--- src/rtl/fb_rect_writer.sv ---
// Filled-rectangle writer for the double-buffered framebuffer, two pixels per clock.
// Optional back-buffer clear after each swap is enabled by defining FB_WRITER_CLEAR_EN.
module fb_rect_writer #(
  parameter int unsigned H_RES       = 640,
  parameter int unsigned V_RES       = 480,
  parameter logic [3:0]  CLEAR_COLOR = 4'h0
) (
  input  logic        clock,
  input  logic        reset,
  input  logic        vsync,
  input  logic        cmd_valid,
  output logic        cmd_ready,
  input  logic [9:0]  cmd_x,
  input  logic [8:0]  cmd_y,
  input  logic [9:0]  cmd_w,
  input  logic [8:0]  cmd_h,
  input  logic [3:0]  cmd_color,
  output logic [18:0] addr_wr1,
  output logic [18:0] addr_wr2,
  output logic [3:0]  data_wr1,
  output logic [3:0]  data_wr2,
  output logic        wr1_en,
  output logic        wr2_en,
  output logic        busy,
  output logic        frame_overrun
);

  localparam int unsigned AW = 19;
  localparam int unsigned XW = 11;
  localparam int unsigned YW = 10;

`ifdef FB_WRITER_CLEAR_EN
  localparam int unsigned KW = AW - 1;
  localparam logic [KW-1:0] LAST_K = KW'(H_RES * V_RES / 2 - 1);
  typedef enum logic [1:0] {IDLE, DRAW, CLEAR} state_t;
`else
  typedef enum logic [1:0] {IDLE, DRAW} state_t;
`endif

  state_t        state_q, state_d;
  logic          vs_q, fall_q, fall_d;
  logic [XW-1:0] col_q, col_d, x_start_q, x_start_d, x_end_q, x_end_d;
  logic [YW-1:0] row_q, row_d, y_end_q, y_end_d;
  logic [AW-1:0] row_base_q, row_base_d;
  logic [3:0]    color_q, color_d;
  logic          clear_pending_q, clear_pending_d;
`ifdef FB_WRITER_CLEAR_EN
  logic [KW-1:0] clr_k_q, clr_k_d;
`endif

  logic          cmd_ready_d, busy_d, ovr_d, wr1_d, wr2_d;
  logic [AW-1:0] addr1_d, addr2_d;
  logic [3:0]    data1_d, data2_d;

  logic [XW-1:0] sum_x, clip_x;
  logic [YW-1:0] sum_y, clip_y;
  logic          empty_cmd, emit_draw, emit_clear;

  // Clip the incoming rectangle against the screen edges
  always_comb begin
    sum_x     = XW'(cmd_x) + XW'(cmd_w);
    sum_y     = YW'(cmd_y) + YW'(cmd_h);
    clip_x    = (sum_x > XW'(H_RES)) ? XW'(H_RES) : sum_x;
    clip_y    = (sum_y > YW'(V_RES)) ? YW'(V_RES) : sum_y;
    empty_cmd = (cmd_w == 10'd0) || (cmd_h == 9'd0) ||
                (XW'(cmd_x) >= XW'(H_RES)) || (YW'(cmd_y) >= YW'(V_RES));
  end

  // Next-state and next-output logic
  always_comb begin
    state_d         = state_q;
    col_d           = col_q;
    row_d           = row_q;
    row_base_d      = row_base_q;
    x_start_d       = x_start_q;
    x_end_d         = x_end_q;
    y_end_d         = y_end_q;
    color_d         = color_q;
    clear_pending_d = clear_pending_q;
`ifdef FB_WRITER_CLEAR_EN
    clr_k_d         = clr_k_q;
`endif
    fall_d     = vs_q & ~vsync;
    ovr_d      = fall_q & (state_q != IDLE);
    emit_draw  = 1'b0;
    emit_clear = 1'b0;
    addr1_d    = '0;
    addr2_d    = '0;
    data1_d    = '0;
    data2_d    = '0;
    wr1_d      = 1'b0;
    wr2_d      = 1'b0;

    case (state_q)
      IDLE: begin
`ifdef FB_WRITER_CLEAR_EN
        if (fall_q) begin
          state_d    = CLEAR;
          clr_k_d    = '0;
          emit_clear = 1'b1;
        end else
`endif
        if (cmd_valid && cmd_ready && !empty_cmd) begin
          state_d    = DRAW;
          col_d      = XW'(cmd_x);
          row_d      = YW'(cmd_y);
          row_base_d = AW'(cmd_y) * AW'(H_RES);
          x_start_d  = XW'(cmd_x);
          x_end_d    = clip_x;
          y_end_d    = clip_y;
          color_d    = cmd_color;
          emit_draw  = 1'b1;
        end
      end
      DRAW: begin
`ifdef FB_WRITER_CLEAR_EN
        if (fall_q) clear_pending_d = 1'b1;
`endif
        if (col_q + XW'(2) < x_end_q) begin
          col_d     = col_q + XW'(2);
          emit_draw = 1'b1;
        end else if (row_q + YW'(1) != y_end_q) begin
          col_d      = x_start_q;
          row_d      = row_q + YW'(1);
          row_base_d = row_base_q + AW'(H_RES);
          emit_draw  = 1'b1;
        end else begin
          state_d = IDLE;
`ifdef FB_WRITER_CLEAR_EN
          // A swap seen during the draw chains straight into the clear
          if (clear_pending_q || fall_q) begin
            state_d         = CLEAR;
            clr_k_d         = '0;
            clear_pending_d = 1'b0;
            emit_clear      = 1'b1;
          end
`endif
        end
      end
`ifdef FB_WRITER_CLEAR_EN
      CLEAR: begin
        if (fall_q) begin
          clr_k_d    = '0;
          emit_clear = 1'b1;
        end else if (clr_k_q == LAST_K) begin
          state_d = IDLE;
        end else begin
          clr_k_d    = clr_k_q + KW'(1);
          emit_clear = 1'b1;
        end
      end
`endif
      default: state_d = IDLE;
    endcase

    if (emit_draw) begin
      addr1_d = row_base_d + AW'(col_d);
      wr1_d   = 1'b1;
      data1_d = color_d;
      if (col_d + XW'(1) < x_end_d) begin
        addr2_d = addr1_d + AW'(1);
        wr2_d   = 1'b1;
        data2_d = color_d;
      end
    end
`ifdef FB_WRITER_CLEAR_EN
    if (emit_clear) begin
      addr1_d = {clr_k_d, 1'b0};
      addr2_d = {clr_k_d, 1'b1};
      data1_d = CLEAR_COLOR;
      data2_d = CLEAR_COLOR;
      wr1_d   = 1'b1;
      wr2_d   = 1'b1;
    end
`endif
    busy_d      = emit_draw | emit_clear;
    cmd_ready_d = (state_d == IDLE) & ~fall_d & ~clear_pending_d;
  end

  // State, datapath and registered outputs
  always_ff @(posedge clock) begin
    if (!reset) begin
      state_q         <= IDLE;
      vs_q            <= 1'b0;
      fall_q          <= 1'b0;
      col_q           <= '0;
      row_q           <= '0;
      row_base_q      <= '0;
      x_start_q       <= '0;
      x_end_q         <= '0;
      y_end_q         <= '0;
      color_q         <= '0;
      clear_pending_q <= 1'b0;
`ifdef FB_WRITER_CLEAR_EN
      clr_k_q         <= '0;
`endif
      cmd_ready       <= 1'b0;
      busy            <= 1'b0;
      frame_overrun   <= 1'b0;
      addr_wr1        <= '0;
      addr_wr2        <= '0;
      data_wr1        <= '0;
      data_wr2        <= '0;
      wr1_en          <= 1'b0;
      wr2_en          <= 1'b0;
    end else begin
      state_q         <= state_d;
      vs_q            <= vsync;
      fall_q          <= fall_d;
      col_q           <= col_d;
      row_q           <= row_d;
      row_base_q      <= row_base_d;
      x_start_q       <= x_start_d;
      x_end_q         <= x_end_d;
      y_end_q         <= y_end_d;
      color_q         <= color_d;
      clear_pending_q <= clear_pending_d;
`ifdef FB_WRITER_CLEAR_EN
      clr_k_q         <= clr_k_d;
`endif
      cmd_ready       <= cmd_ready_d;
      busy            <= busy_d;
      frame_overrun   <= ovr_d;
      addr_wr1        <= addr1_d;
      addr_wr2        <= addr2_d;
      data_wr1        <= data1_d;
      data_wr2        <= data2_d;
      wr1_en          <= wr1_d;
      wr2_en          <= wr2_d;
    end
  end

endmodule

--- config.mk ---
export PLATFORM = ihp-sg13g2
export DESIGN_NAME = fb_rect_writer
export DESIGN_NICKNAME = d
export VERILOG_FILES = /design/src/rtl/fb_rect_writer.sv
export SDC_FILE = /design/constraint.sdc
export NUM_CORES = 1
export LEC_CHECK = 0
export BUFFER_PORTS_ARGS = -buffer_cell sg13g2_buf_2
export CAP_MARGIN = 20
export CORE_UTILIZATION = 39
export CTS_CLUSTER_SIZE = 7
export DETAILED_ROUTE_END_ITERATION = 6
export PLACE_DENSITY = 0.61
export SYNTH_ARGS = -nofsm -noshare
export SYNTH_HDL_FRONTEND = slang
export SYNTH_SLANG_ARGS = --single-unit
--- constraint.sdc ---
create_clock -name clock -period 8.9 [get_ports clock]
set_clock_uncertainty 0.05 [all_clocks]
set_input_delay 0.445 -clock clock [delete_from_list [all_inputs] [get_ports clock]]
set_output_delay 0.445 -clock clock [all_outputs]
set_load 0.02 [all_outputs]
==> results.yml, run 1 <==
grt:
  grt_pass1_wl_um: 66870
  grt_max_degree: 17
  gr-max-usage-layer: "Metal2"
  grt_use_total_pct: 8.670
  grt_util_metal4_pct: 0.2451
  vias_in_the_first_global_route: 10150
  globalRoutemetal2Util_pct: 20.18
  grt_use_metal3_pct: 14.76
  grt.overflow.total: 0
  number_of_antenna_violations_at_the_first_check_in_global_routing: 0
run_status:
  failed_checks: "max-fanout violations"
  outcome: "finished with violations"
place:
  buffer_ports.inserted: 96
  place.gp.congestion: 0.5615
  placed_cell_area_um2: 19980
  hpwl_um: 34710
clocking:
  cts_resized: 0
  post-cts-setup-buffers: 0
  clock_tree.buffer_depth: 3
  hold_buffers: 0
  clock_pin_slew_worst_setup_and_hold_paths_ns: 0.02
  cts-buffers-inserted: 49
  master_cell_of_the_clock_root_buffer: "sg13g2_buf_8"
  cts.sink_count: 126
  clock_tree.htree_level_count: 5
  cts_tree: "built"
  clock_latency_ns: 0.37
routing:
  first_pass_iters: 5
  drtAntennaViolNets: 0
  detailedRoute.firstIterationViolations: 599
  wl_per_cell_um: 26.54
  drt_wl_total_um: 43360
  drt_drc_violations_left: 0
  via_count: 10310
  routed_via_density: 6.309
sta:
  min_period_ns: 4.547
  max_slew.worst_pin.slew_ns: 0.5288
  drv_fanout: 1
  finalCritPeriodShare_pct: 51.09
  report.final.hold_viol_count: 0
  finalSetupTns_ns: 0
  timing.max_slew.rel_slack_pct: 78.91
  report.final.slew_viol_count: 0
  achievable-frequency_ghz: 0.2199
  setup_viol: 0
  grt_setup_unrepaired: "false"
floorplan:
  chip_height_um: 255.7
  core_area_um2: 48300
  dieArea_um2: 65370
  initial_utilization_pct: 39.32
  placement_rows: 58
  dieWidth_um: 255.7
  pin_count: 97
  taps: 0
synth:
  synth_top_cell_area_share_pct: 32.50
  syn-mean-instance-area_um2: 13.45
  synth.ff_latch_count: 126
  netlist_top_cells_count: "sg13g2_nor2_1, sg13g2_nand2_1, sg13g2_dfrbpq_1"
  netlist_top_cells_area: "sg13g2_dfrbpq_1, sg13g2_a21oi_1, sg13g2_nor2_1, sg13g2_o21ai_1, sg13g2_nand2_1"
  synth_cell_types: 37
  synthMostInstantiatedCell: "sg13g2_nor2_1"
  yosysWarnings: 1
  synth_cells: 1412
  synth.largest_area_cell: "sg13g2_dfrbpq_1"
  ys_dominant_reg_cell: "sg13g2_dfrbpq_1"
  mappedNetlistArea_um2: 18990
  synth_sequential_area_ratio_pct: 32.50
critical_path:
  crit_path_top_delay_cell: "sg13g2_nand4_1"
  cp_launch_type: "flip-flop"
  setup.worst_path.class: "reg2reg"
  cp.buffers_inverters: 5
  timing.critical_path.fanout_max: 8
  r2r_cells: 22
  crit_path_end_kind: "flip-flop"
  worstPathCellList: "and4_1 > buf_1 > nand3_1 > a221oi_1 > or2_1 > and2_1 > buf_1 > buf_1 > nand4_1 > and4_1 > a221oi_1 > nand2_1 > o21ai_1 > o21ai_1 > nor4_2 > a221oi_1 > a221oi_1 > or3_1 > nand4_1 > buf_1 > buf_1 > a221oi_1"
  critical_path_depth: 22
  cell_family_with_the_largest_share_of_critical_path_delay: "simple AND/OR/NAND/NOR gates"
  worstPathArrival_ns: 4.72
  cp.required_ns: 9.07
  crit_path_max_incr_delay_ns: 0.33
final_layout:
  postLayoutCoreUtil_pct: 44.50
  post_route_cells_drive_above_1_share_pct: 10.28
  finalNetCount: 1680
  antenna_cells_inserted: 0
  syn_to_final_growth_pct: 13.18
  final-seq-area_um2: 6173
  fillCellCount: 3020
  multi_input_gate_area_in_the_final_layout_um2: 11070
  final_design_area_no_fill_um2: 21500
power_and_ir_drop:
  vdd_drop_max_uv: 2148
  total_leakage_power_nw: 1771
  pwr_density_cell_nw_per_um2: 86.21
worst_hold_path:
  hold_path.class: "in2reg"
  timing.hold.worst_path_depth: 2
run:
  max_cap_violation_count: 0
worst reg2reg max path, stage delays in order, from the launching register on:
cell and delay, ns:
sg13g2_dfrbpq_1 0.24, sg13g2_and4_1 0.25, sg13g2_buf_1 0.20, sg13g2_nand3_1 0.20, sg13g2_a221oi_1 0.21, sg13g2_or2_1 0.14, sg13g2_and2_1 0.13, sg13g2_buf_1 0.17
sg13g2_buf_1 0.19, sg13g2_nand4_1 0.16, sg13g2_and4_1 0.16, sg13g2_a221oi_1 0.30, sg13g2_nand2_1 0.14, sg13g2_o21ai_1 0.16, sg13g2_o21ai_1 0.11, sg13g2_nor4_2 0.17
sg13g2_a221oi_1 0.17, sg13g2_a221oi_1 0.22, sg13g2_or3_1 0.14, sg13g2_nand4_1 0.33, sg13g2_buf_1 0.24, sg13g2_buf_1 0.15, sg13g2_a221oi_1 0.16
flip-flops by register name, summed over array words and instances, names as in the netlist:
signal         count
x_end_q           11
addr_wr2          19
wr2_en             1
state_q            1
data_wr1           4
data_wr2           4
color_q            4
row_base_q        19
y_end_q            9
fall_q             1
addr_wr1          19
frame_overrun      1
cmd_ready          1
row_q             10
col_q             11
vs_q               1
x_start_q         10
layer usage:
layer	wire [µm]	vias up	share of wire, %
Metal4	1690	0	3.9
Metal5	0	-	0
Metal2	21180	4716	49
Metal3	20500	295	47
Metal1	-	5298	-
worst paths after layout:
check                                start  slack [ns]                       end
hold / removal                       vsync        0.19           vs_q$_SDFF_PN0_
hold reg to reg   row_base_q[4]$_SDFF_PN0_        0.22  row_base_q[4]$_SDFF_PN0_
setup reg to reg       col_q[4]$_SDFF_PN0_        4.35   addr_wr2[17]$_SDFF_PN0_
setup / recovery       col_q[4]$_SDFF_PN0_        4.35   addr_wr2[17]$_SDFF_PN0_
logic make-up after synthesis:
group	synth area share, %
AOI/OAI and AO/OA	18.19
xor gates and xnor gates	7.108
buffers and inverters	9.181
DFF	32.50
muxes	2.197
other	0.03821
and+or+nand+nor	30.78
power by group:
group / internal [mW] / switching (mW)
Combinational: 0.106 / 0.184
Clock: 0.533 / 0.223
Sequential: 0.795 / 0.0117
Total: 1.43 / 0.419
layout make-up:
cell class | instances | share of cell area [%]
multi-input combinational | 1090 | 51.49
sequential | 126 | 28.71
timing repair buffer | 187 | 7.124
clock buffer | 49 | 6.997
tie | 126 | 4.254
inverter | 54 | 1.367
clock inverter | 2 | 0.05064
cell usage in the layout (no fill, tap or decap), drive strengths merged:
cell type,count
a21o,32
a21oi,122
a221oi,40
a22oi,27
and2,66
and3,23
and4,23
buf,236
dfrbpq,126
inv,56
mux2,23
nand2,129
nand2b,33
nand3,41
nand3b,12
nand4,38
nor2,146
nor2b,21
nor3,46
nor4,24
o21ai,114
or2,19
or3,12
or4,6
tiehi,126
xnor2,63
xor2,30
metrics by stage:
stage / setup WS [ns] / hold WS, ns / total power, mW / instances
3_5_place_dp: 4.226 / 0.2181 / 1.097 / 1583
5_1_grt: 3.876 / 0.1650 / 1.922 / 1634
3_3_place_gp: 4.377 / 0.2111 / 1.094 / 1583
4_1_cts: 4.391 / 0.1754 / 1.855 / 1634
6_report: 4.353 / 0.1944 / 1.853 / 1634
2_1_floorplan: 5.640 / 0.2034 / 1.038 / 1537
Note: power is estimated with default switching activity, not from simulation.
==> run 2: changes to the inputs <==
--- a/config.mk
+++ b/config.mk
@@ -10,7 +10,7 @@
 export CORE_UTILIZATION = 39
 export CTS_CLUSTER_SIZE = 7
 export DETAILED_ROUTE_END_ITERATION = 6
-export PLACE_DENSITY = 0.61
+export PLACE_DENSITY = 0.63
 export SYNTH_ARGS = -nofsm -noshare
 export SYNTH_HDL_FRONTEND = slang
 export SYNTH_SLANG_ARGS = --single-unit
==> constraint.sdc (replaced) <==
create_clock -name clock -period 4.1 [get_ports clock]
set_clock_uncertainty 0.05 [all_clocks]
set_input_delay 0.205 -clock clock [delete_from_list [all_inputs] [get_ports clock]]
set_output_delay 0.205 -clock clock [all_outputs]
set_load 0.02 [all_outputs]
==> run 2 against run 1 <==
  * The flow still finishes with violations (max-fanout violations)
  * Combinational power increased by 120%
  * Non-clock buffer count increased by 33
  * Sequential power increased by 120%
  * Worst hold slack got worse by 0.17 ns
  * Setup slack got worse by 4.2 ns
  * Via count increased by 0.16%
  * Global-route usage decreased by 0.10 points
  * Sequential cell count unchanged
  * Register-to-register slack got worse by 4.2 ns
  * Critical path type unchanged
  * Largest cell class unchanged
  * Highest routed layer is now Metal5
==> results.yml, run 2 (synthesized netlist as in run 1, its figures left out) <==
final_layout:
  antenna_cells_inserted: 0
  fillCellCount: 3023
  post_route_cells_drive_above_1_share_pct: 10.98
  finalNetCount: 1713
  mostFrequentLayoutCell: "sg13g2_nor2_1"
  syn_to_final_growth_pct: 14.71
  final_design_area_no_fill_um2: 21790
  largestRegisters: "addr_wr1: 19 flops, addr_wr2: 19 flops, row_base_q: 19 flops"
  most-common-layout-cells: "sg13g2_nor2_1, sg13g2_nand2_1, sg13g2_dfrbpq_1, sg13g2_tiehi, sg13g2_a21oi_1"
power_and_ir_drop:
  total_leakage_power_nw: 1751
  pwr_density_cell_nw_per_um2: 184.5
  total_power_mw: 4.019
  internal-power_mw: 3.119
  vdd_drop_max_uv: 4087
  switching_power_uw: 898.9
  share_comb_of_total_power_pct: 15.7
  clock_power_share_pct: 40.7
  power.share.sequential_pct: 43.6
  sw_ratio_pct: 22.36
clocking:
  clock_tree.buffer_depth: 3
  cts_tree: "built"
  clock_tree.htree_level_count: 5
  cts.sink_count: 126
  master_cell_of_the_clock_root_buffer: "sg13g2_buf_8"
  clock_pin_slew_worst_setup_and_hold_paths_ns: 0.02
  clock_latency_ns: 0.37
  cts-buffers-inserted: 49
worst_hold_path:
  timing.hold.worst_path_depth: 3
  hold_path.class: "in2reg"
grt:
  grt_max_degree: 17
  number_of_antenna_violations_at_the_first_check_in_global_routing: 0
  grt.overflow.total: 0
  grt_pass1_wl_um: 66490
  grt_use_total_pct: 8.569
  vias_in_the_first_global_route: 10260
critical_path:
  timing.critical_path.fanout_max: 8
  crit_path_top_delay_cell: "sg13g2_and4_2"
  critical_path.most_common_cell: "sg13g2_a221oi_1"
  ff2ff_setup_slack_ns: 0.17
  r2r_cells: 22
  setup.worst_path.class: "reg2reg"
  crit_path_max_incr_delay_ns: 0.27
  crit_path_end_kind: "flip-flop"
  cp_launch_type: "flip-flop"
  cp.required_ns: 4.28
  worstPathCellList: "and4_2 > buf_2 > nand3_1 > a221oi_1 > or2_1 > and2_1 > buf_2 > buf_1 > and4_1 > a21oi_2 > a221oi_1 > buf_2 > nand2_1 > o21ai_1 > o21ai_1 > nor4_2 > a221oi_1 > a221oi_1 > or3_1 > nand4_1 > buf_2 > a221oi_1"
  worstPathArrival_ns: 4.11
sta:
  timing.max_slew.rel_slack_pct: 78.35
  report.final.hold_viol_count: 0
  max_slew.worst_pin.slew_ns: 0.5429
  drv_fanout: 1
  timing.final.ws_setup_ns: 0.1743
  min_period_ns: 3.926
  achievable-frequency_ghz: 0.2547
  finalCritPeriodShare_pct: 95.75
  report.final.slew_viol_count: 0
  setup_viol: 0
floorplan:
  core_area_um2: 48300
  taps: 0
  initial_utilization_pct: 39.32
  placement_rows: 58
  dieWidth_um: 255.7
  pin_count: 97
  dieArea_um2: 65370
  chip_height_um: 255.7
place:
  dp_slack_ns: 0.07969
  buffer_ports.inserted: 96
  placed_cell_area_um2: 20110
  hpwl_um: 34310
  place.gp.congestion: 0.5148
routing:
  routed_via_density: 6.194
  first_pass_iters: 4
  wl_per_cell_um: 25.65
  drtAntennaViolNets: 0
  drt_wl_total_um: 42750
  detailedRoute.firstIterationViolations: 601
  drt_drc_violations_left: 0
  via_count: 10330
run_status:
  outcome: "finished with violations"
  failed_checks: "max-fanout violations"
run:
  max_cap_violation_count: 0
## run 2: changes by cell type in the layout (fill, tap and decap cells not counted), sizes merged
cell / delta
buf: +31
dlygate4sd3: +2
## run 2: cell type report
cell class | count | area [µm²] | area share (%)
Timing Repair Buffer | 220 | 1820 | 8.353
Tie cell | 126 | 914.5 | 4.197
Multi-Input combinational cell | 1090 | 11070 | 50.82
Sequential cell | 126 | 6173 | 28.33
Clock buffer | 49 | 1504 | 6.904
Inverter | 54 | 293.9 | 1.349
Clock inverter | 2 | 10.89 | 0.04997
## run 2: power by group through the flow
stage / Sequential [mW] / Clock, mW / Combinational (mW)
floorplan: 1.76 / 0 / 0.497
CTS: 1.75 / 1.65 / 0.621
finish: 1.75 / 1.63 / 0.633
global route: 1.76 / 1.72 / 0.699
global placement: 1.76 / 0 / 0.608
detailed placement: 1.76 / 0 / 0.616
## run 2: worst paths after layout
check | from | endpoint
setup / recovery | col_q[1]$_SDFF_PN0_ | addr_wr2[17]$_SDFF_PN0_
hold / removal | cmd_x[9] | x_start_q[9]$_SDFFE_PN0P_
setup reg to reg | col_q[1]$_SDFF_PN0_ | addr_wr2[17]$_SDFF_PN0_
hold reg to reg | row_base_q[5]$_SDFF_PN0_ | row_base_q[5]$_SDFF_PN0_
## run 2: stage by stage
stage,cells,hold WS (ns),utilization [%],TNS [ns]
2_1_floorplan,1537,0.2034,-,0
3_3_place_gp,1599,0.2121,41.63,0
3_5_place_dp,1599,0.2197,41.63,0
4_1_cts,1652,0.003981,44.83,0
5_1_grt,1667,0.01516,45.11,-0.1107
6_report,1667,0.02463,45.11,0
## run 2: repair_timing
action,CTS,global route
setup endpoints to repair,0,26
hold buffers,2,0
setup buffers,0,15
gates resized for setup,0,6
hold endpoints to repair,5,0
## run 2: worst max-delay path, delay by kind of cell (launching register included)
kind / cells / cell delay (ns)
AO/OA/AOI/OAI: 8 / 1.17
buffers and inverters: 5 / 0.75
flip-flops: 1 / 0.26
AND/OR/NAND/NOR: 9 / 1.56
## run 2: per-layer routing
layer	GRT usage (%)	vias to the layer above	routed length [µm]
Metal5	0.06897	-	132
Metal1	-	5377	-
Metal4	0.1391	11	1452
Metal3	15.09	284	20710
Metal2	19.33	4653	20460
==> run 3: changes to the inputs <==
--- a/config.mk
+++ b/config.mk
@@ -5,7 +5,7 @@
 export SDC_FILE = /design/constraint.sdc
 export NUM_CORES = 1
 export LEC_CHECK = 0
-export BUFFER_PORTS_ARGS = -buffer_cell sg13g2_buf_2
+export BUFFER_PORTS_ARGS = -buffer_cell sg13g2_buf_1
 export CAP_MARGIN = 20
 export CORE_UTILIZATION = 39
 export CTS_CLUSTER_SIZE = 7
==> run 3 against run 2 <==
  * The flow still finishes with violations (max-fanout violations)
  * Non-clock buffer count unchanged
  * Utilization fell by 0.36 points
  * Sequential share of layout area up 0.23 points
  * Sequential cell count unchanged
  * Total power grew 0.24%
  * Sequential power about the same
  * Critical path type unchanged
==> results.yml, run 3 (synthesized netlist as in run 1, its figures left out) <==
clocking:
  clock_tree.htree_level_count: 5
  clock_pin_slew_worst_setup_and_hold_paths_ns: 0.02
  cts.sink_count: 126
  cts_tree: "built"
  clock_latency_ns: 0.38
  master_cell_of_the_clock_root_buffer: "sg13g2_buf_8"
  cts-buffers-inserted: 49
  clock_tree.buffer_depth: 3
final_layout:
  syn_to_final_growth_pct: 13.80
  largestRegisters: "addr_wr1: 19 flops, addr_wr2: 19 flops, row_base_q: 19 flops"
  mostFrequentLayoutCell: "sg13g2_buf_1"
  post_route_cells_drive_above_1_share_pct: 4.919
  final_design_area_no_fill_um2: 21610
  most-common-layout-cells: "sg13g2_buf_1, sg13g2_nor2_1, sg13g2_nand2_1, sg13g2_dfrbpq_1, sg13g2_tiehi"
  finalNetCount: 1713
  antenna_cells_inserted: 0
  final-instance-count-excl-fill: 1667
critical_path:
  cell_family_with_the_largest_share_of_critical_path_delay: "simple AND/OR/NAND/NOR gates"
  cp.required_ns: 4.28
  worstPathCellList: "and4_1 > xnor2_1 > a221oi_1 > nor4_2 > buf_1 > buf_1 > nand4_1 > nand4_1 > and3_1 > nand4_1 > nor3_1 > nor2_1 > a221oi_1 > or4_1 > nand3_1 > buf_4 > a221oi_1"
  cp.buffers_inverters: 3
  ff2ff_setup_slack_ns: 0.23
  worstPathArrival_ns: 4.04
  timing.critical_path.fanout_max: 8
  crit_path_end_kind: "flip-flop"
  cp_launch_type: "flip-flop"
  crit_path_top_delay_cell: "sg13g2_nor3_1"
  setup.worst_path.class: "reg2reg"
  crit_path_max_incr_delay_ns: 0.33
grt:
  grt_pass1_wl_um: 66960
  vias_in_the_first_global_route: 10260
  number_of_antenna_violations_at_the_first_check_in_global_routing: 0
  grt_use_total_pct: 8.689
  grt.overflow.total: 0
  globalRoutemetal2Util_pct: 19.86
  grt_util_metal4_pct: 0
  grt_use_metal3_pct: 15.27
  grt_max_degree: 17
  gr-max-usage-layer: "Metal2"
floorplan:
  core_area_um2: 48300
  placement_rows: 58
  initial_utilization_pct: 39.32
  dieWidth_um: 255.7
  chip_height_um: 255.7
  pin_count: 97
  dieArea_um2: 65370
  taps: 0
sta:
  achievable-frequency_ghz: 0.2587
  report.final.hold_viol_count: 0
  finalCritPeriodShare_pct: 94.27
  grt_setup_unrepaired: "false"
  min_period_ns: 3.865
  setup_viol: 0
  report.final.slew_viol_count: 0
  timing.final.ws_setup_ns: 0.2349
  drv_fanout: 1
  finalSetupTns_ns: 0
  timing.max_slew.rel_slack_pct: 82.98
  max_slew.worst_pin.slew_ns: 0.4267
place:
  place.gp.congestion: 0.5098
  placed_cell_area_um2: 20040
  dp_slack_ns: 0.2156
  place.detailed.instances: 1610
  hpwl_um: 35090
  buffer_ports.inserted: 96
run:
  max_cap_violation_count: 0
routing:
  via_count: 10380
  drtAntennaViolNets: 0
  routed_via_density: 6.225
  detailedRoute.firstIterationViolations: 545
  metal2Wirelength_um: 21150
  wl_per_cell_um: 26.14
  first_pass_iters: 5
  dr_wl_metal4_um: 1186
  drt_drc_violations_left: 0
  metal3RoutedLength_um: 21190
  drt_wl_total_um: 43580
run_status:
  failed_checks: "max-fanout violations"
  outcome: "finished with violations"
power_and_ir_drop:
  total_leakage_power_nw: 1759
  total_power_mw: 4.029
  pwr_density_cell_nw_per_um2: 186.4
  vdd_drop_max_uv: 3190
worst_hold_path:
  hold_path.class: "in2reg"
## run 3: changes by cell type in the layout (fill, tap and decap cells not counted), sizes merged
cell	previous run	this run
dlygate4sd3	2	1
buf	267	268
## run 3: timing repair
action / CTS / global route
hold buffers: 1 / 0
setup endpoints to repair: 0 / 20
endpoints found under the hold margin: 2 / 0
setup buffers: 0 / 5
gates resized for setup: 0 / 5
## run 3: routing by layer
metal | up-vias | part of all wire [%]
Metal4 | 10 | 2.7
Metal3 | 234 | 49
Metal1 | 5364 | -
Metal2 | 4769 | 49
Metal5 | - | 0.14
## run 3: through the flow
stage	hold WS (ns)	utilization, %
6_report	0.06933	44.75
5_1_grt	0.04223	44.75
4_1_cts	0.03490	44.65
3_5_place_dp	0.2124	41.48
3_3_place_gp	0.2105	41.48
2_1_floorplan	0.2034	-
## run 3: layout make-up
cell class	instances	area, µm²
Clock inverter	2	10.89
Timing Repair Buffer	220	1647
Clock buffer	49	1504
Sequential cell	126	6173
Tie cell	126	914.5
Fill cell	3021	26690
Multi-Input combinational cell	1090	11070
Inverter	54	293.9
## run 3: final timing paths
kind	startpoint	to	cells after the start
max	row_q[2]$_SDFFE_PN0P_	addr_wr2[17]$_SDFF_PN0_	17
min	cmd_x[7]	x_start_q[7]$_SDFFE_PN0P_	3
max reg2reg	row_q[2]$_SDFFE_PN0P_	addr_wr2[17]$_SDFF_PN0_	17
min reg2reg	vs_q$_SDFF_PN0_	fall_q$_SDFF_PN0_	2
## run 3: worst register-to-register path, stage delays in order, from the launching register on
cell,delay [ns]
sg13g2_dfrbpq_1,0.26
sg13g2_and4_1,0.31
sg13g2_xnor2_1,0.13
sg13g2_a221oi_1,0.15
sg13g2_nor4_2,0.27
sg13g2_buf_1,0.21
sg13g2_buf_1,0.21
sg13g2_nand4_1,0.19
sg13g2_nand4_1,0.17
sg13g2_and3_1,0.20
sg13g2_nand4_1,0.26
sg13g2_nor3_1,0.33
sg13g2_nor2_1,0.09
sg13g2_a221oi_1,0.16
sg13g2_or4_1,0.14
sg13g2_nand3_1,0.27
sg13g2_buf_4,0.19
sg13g2_a221oi_1,0.12
## run 3: power breakdown
part | internal [mW] | total, mW | switching [mW]
clock network | 1.16 | 1.64 | 0.484
logic | 0.231 | 0.635 | 0.404
registers | 1.73 | 1.75 | 0.0267
total | 3.11 | 4.03 | 0.914
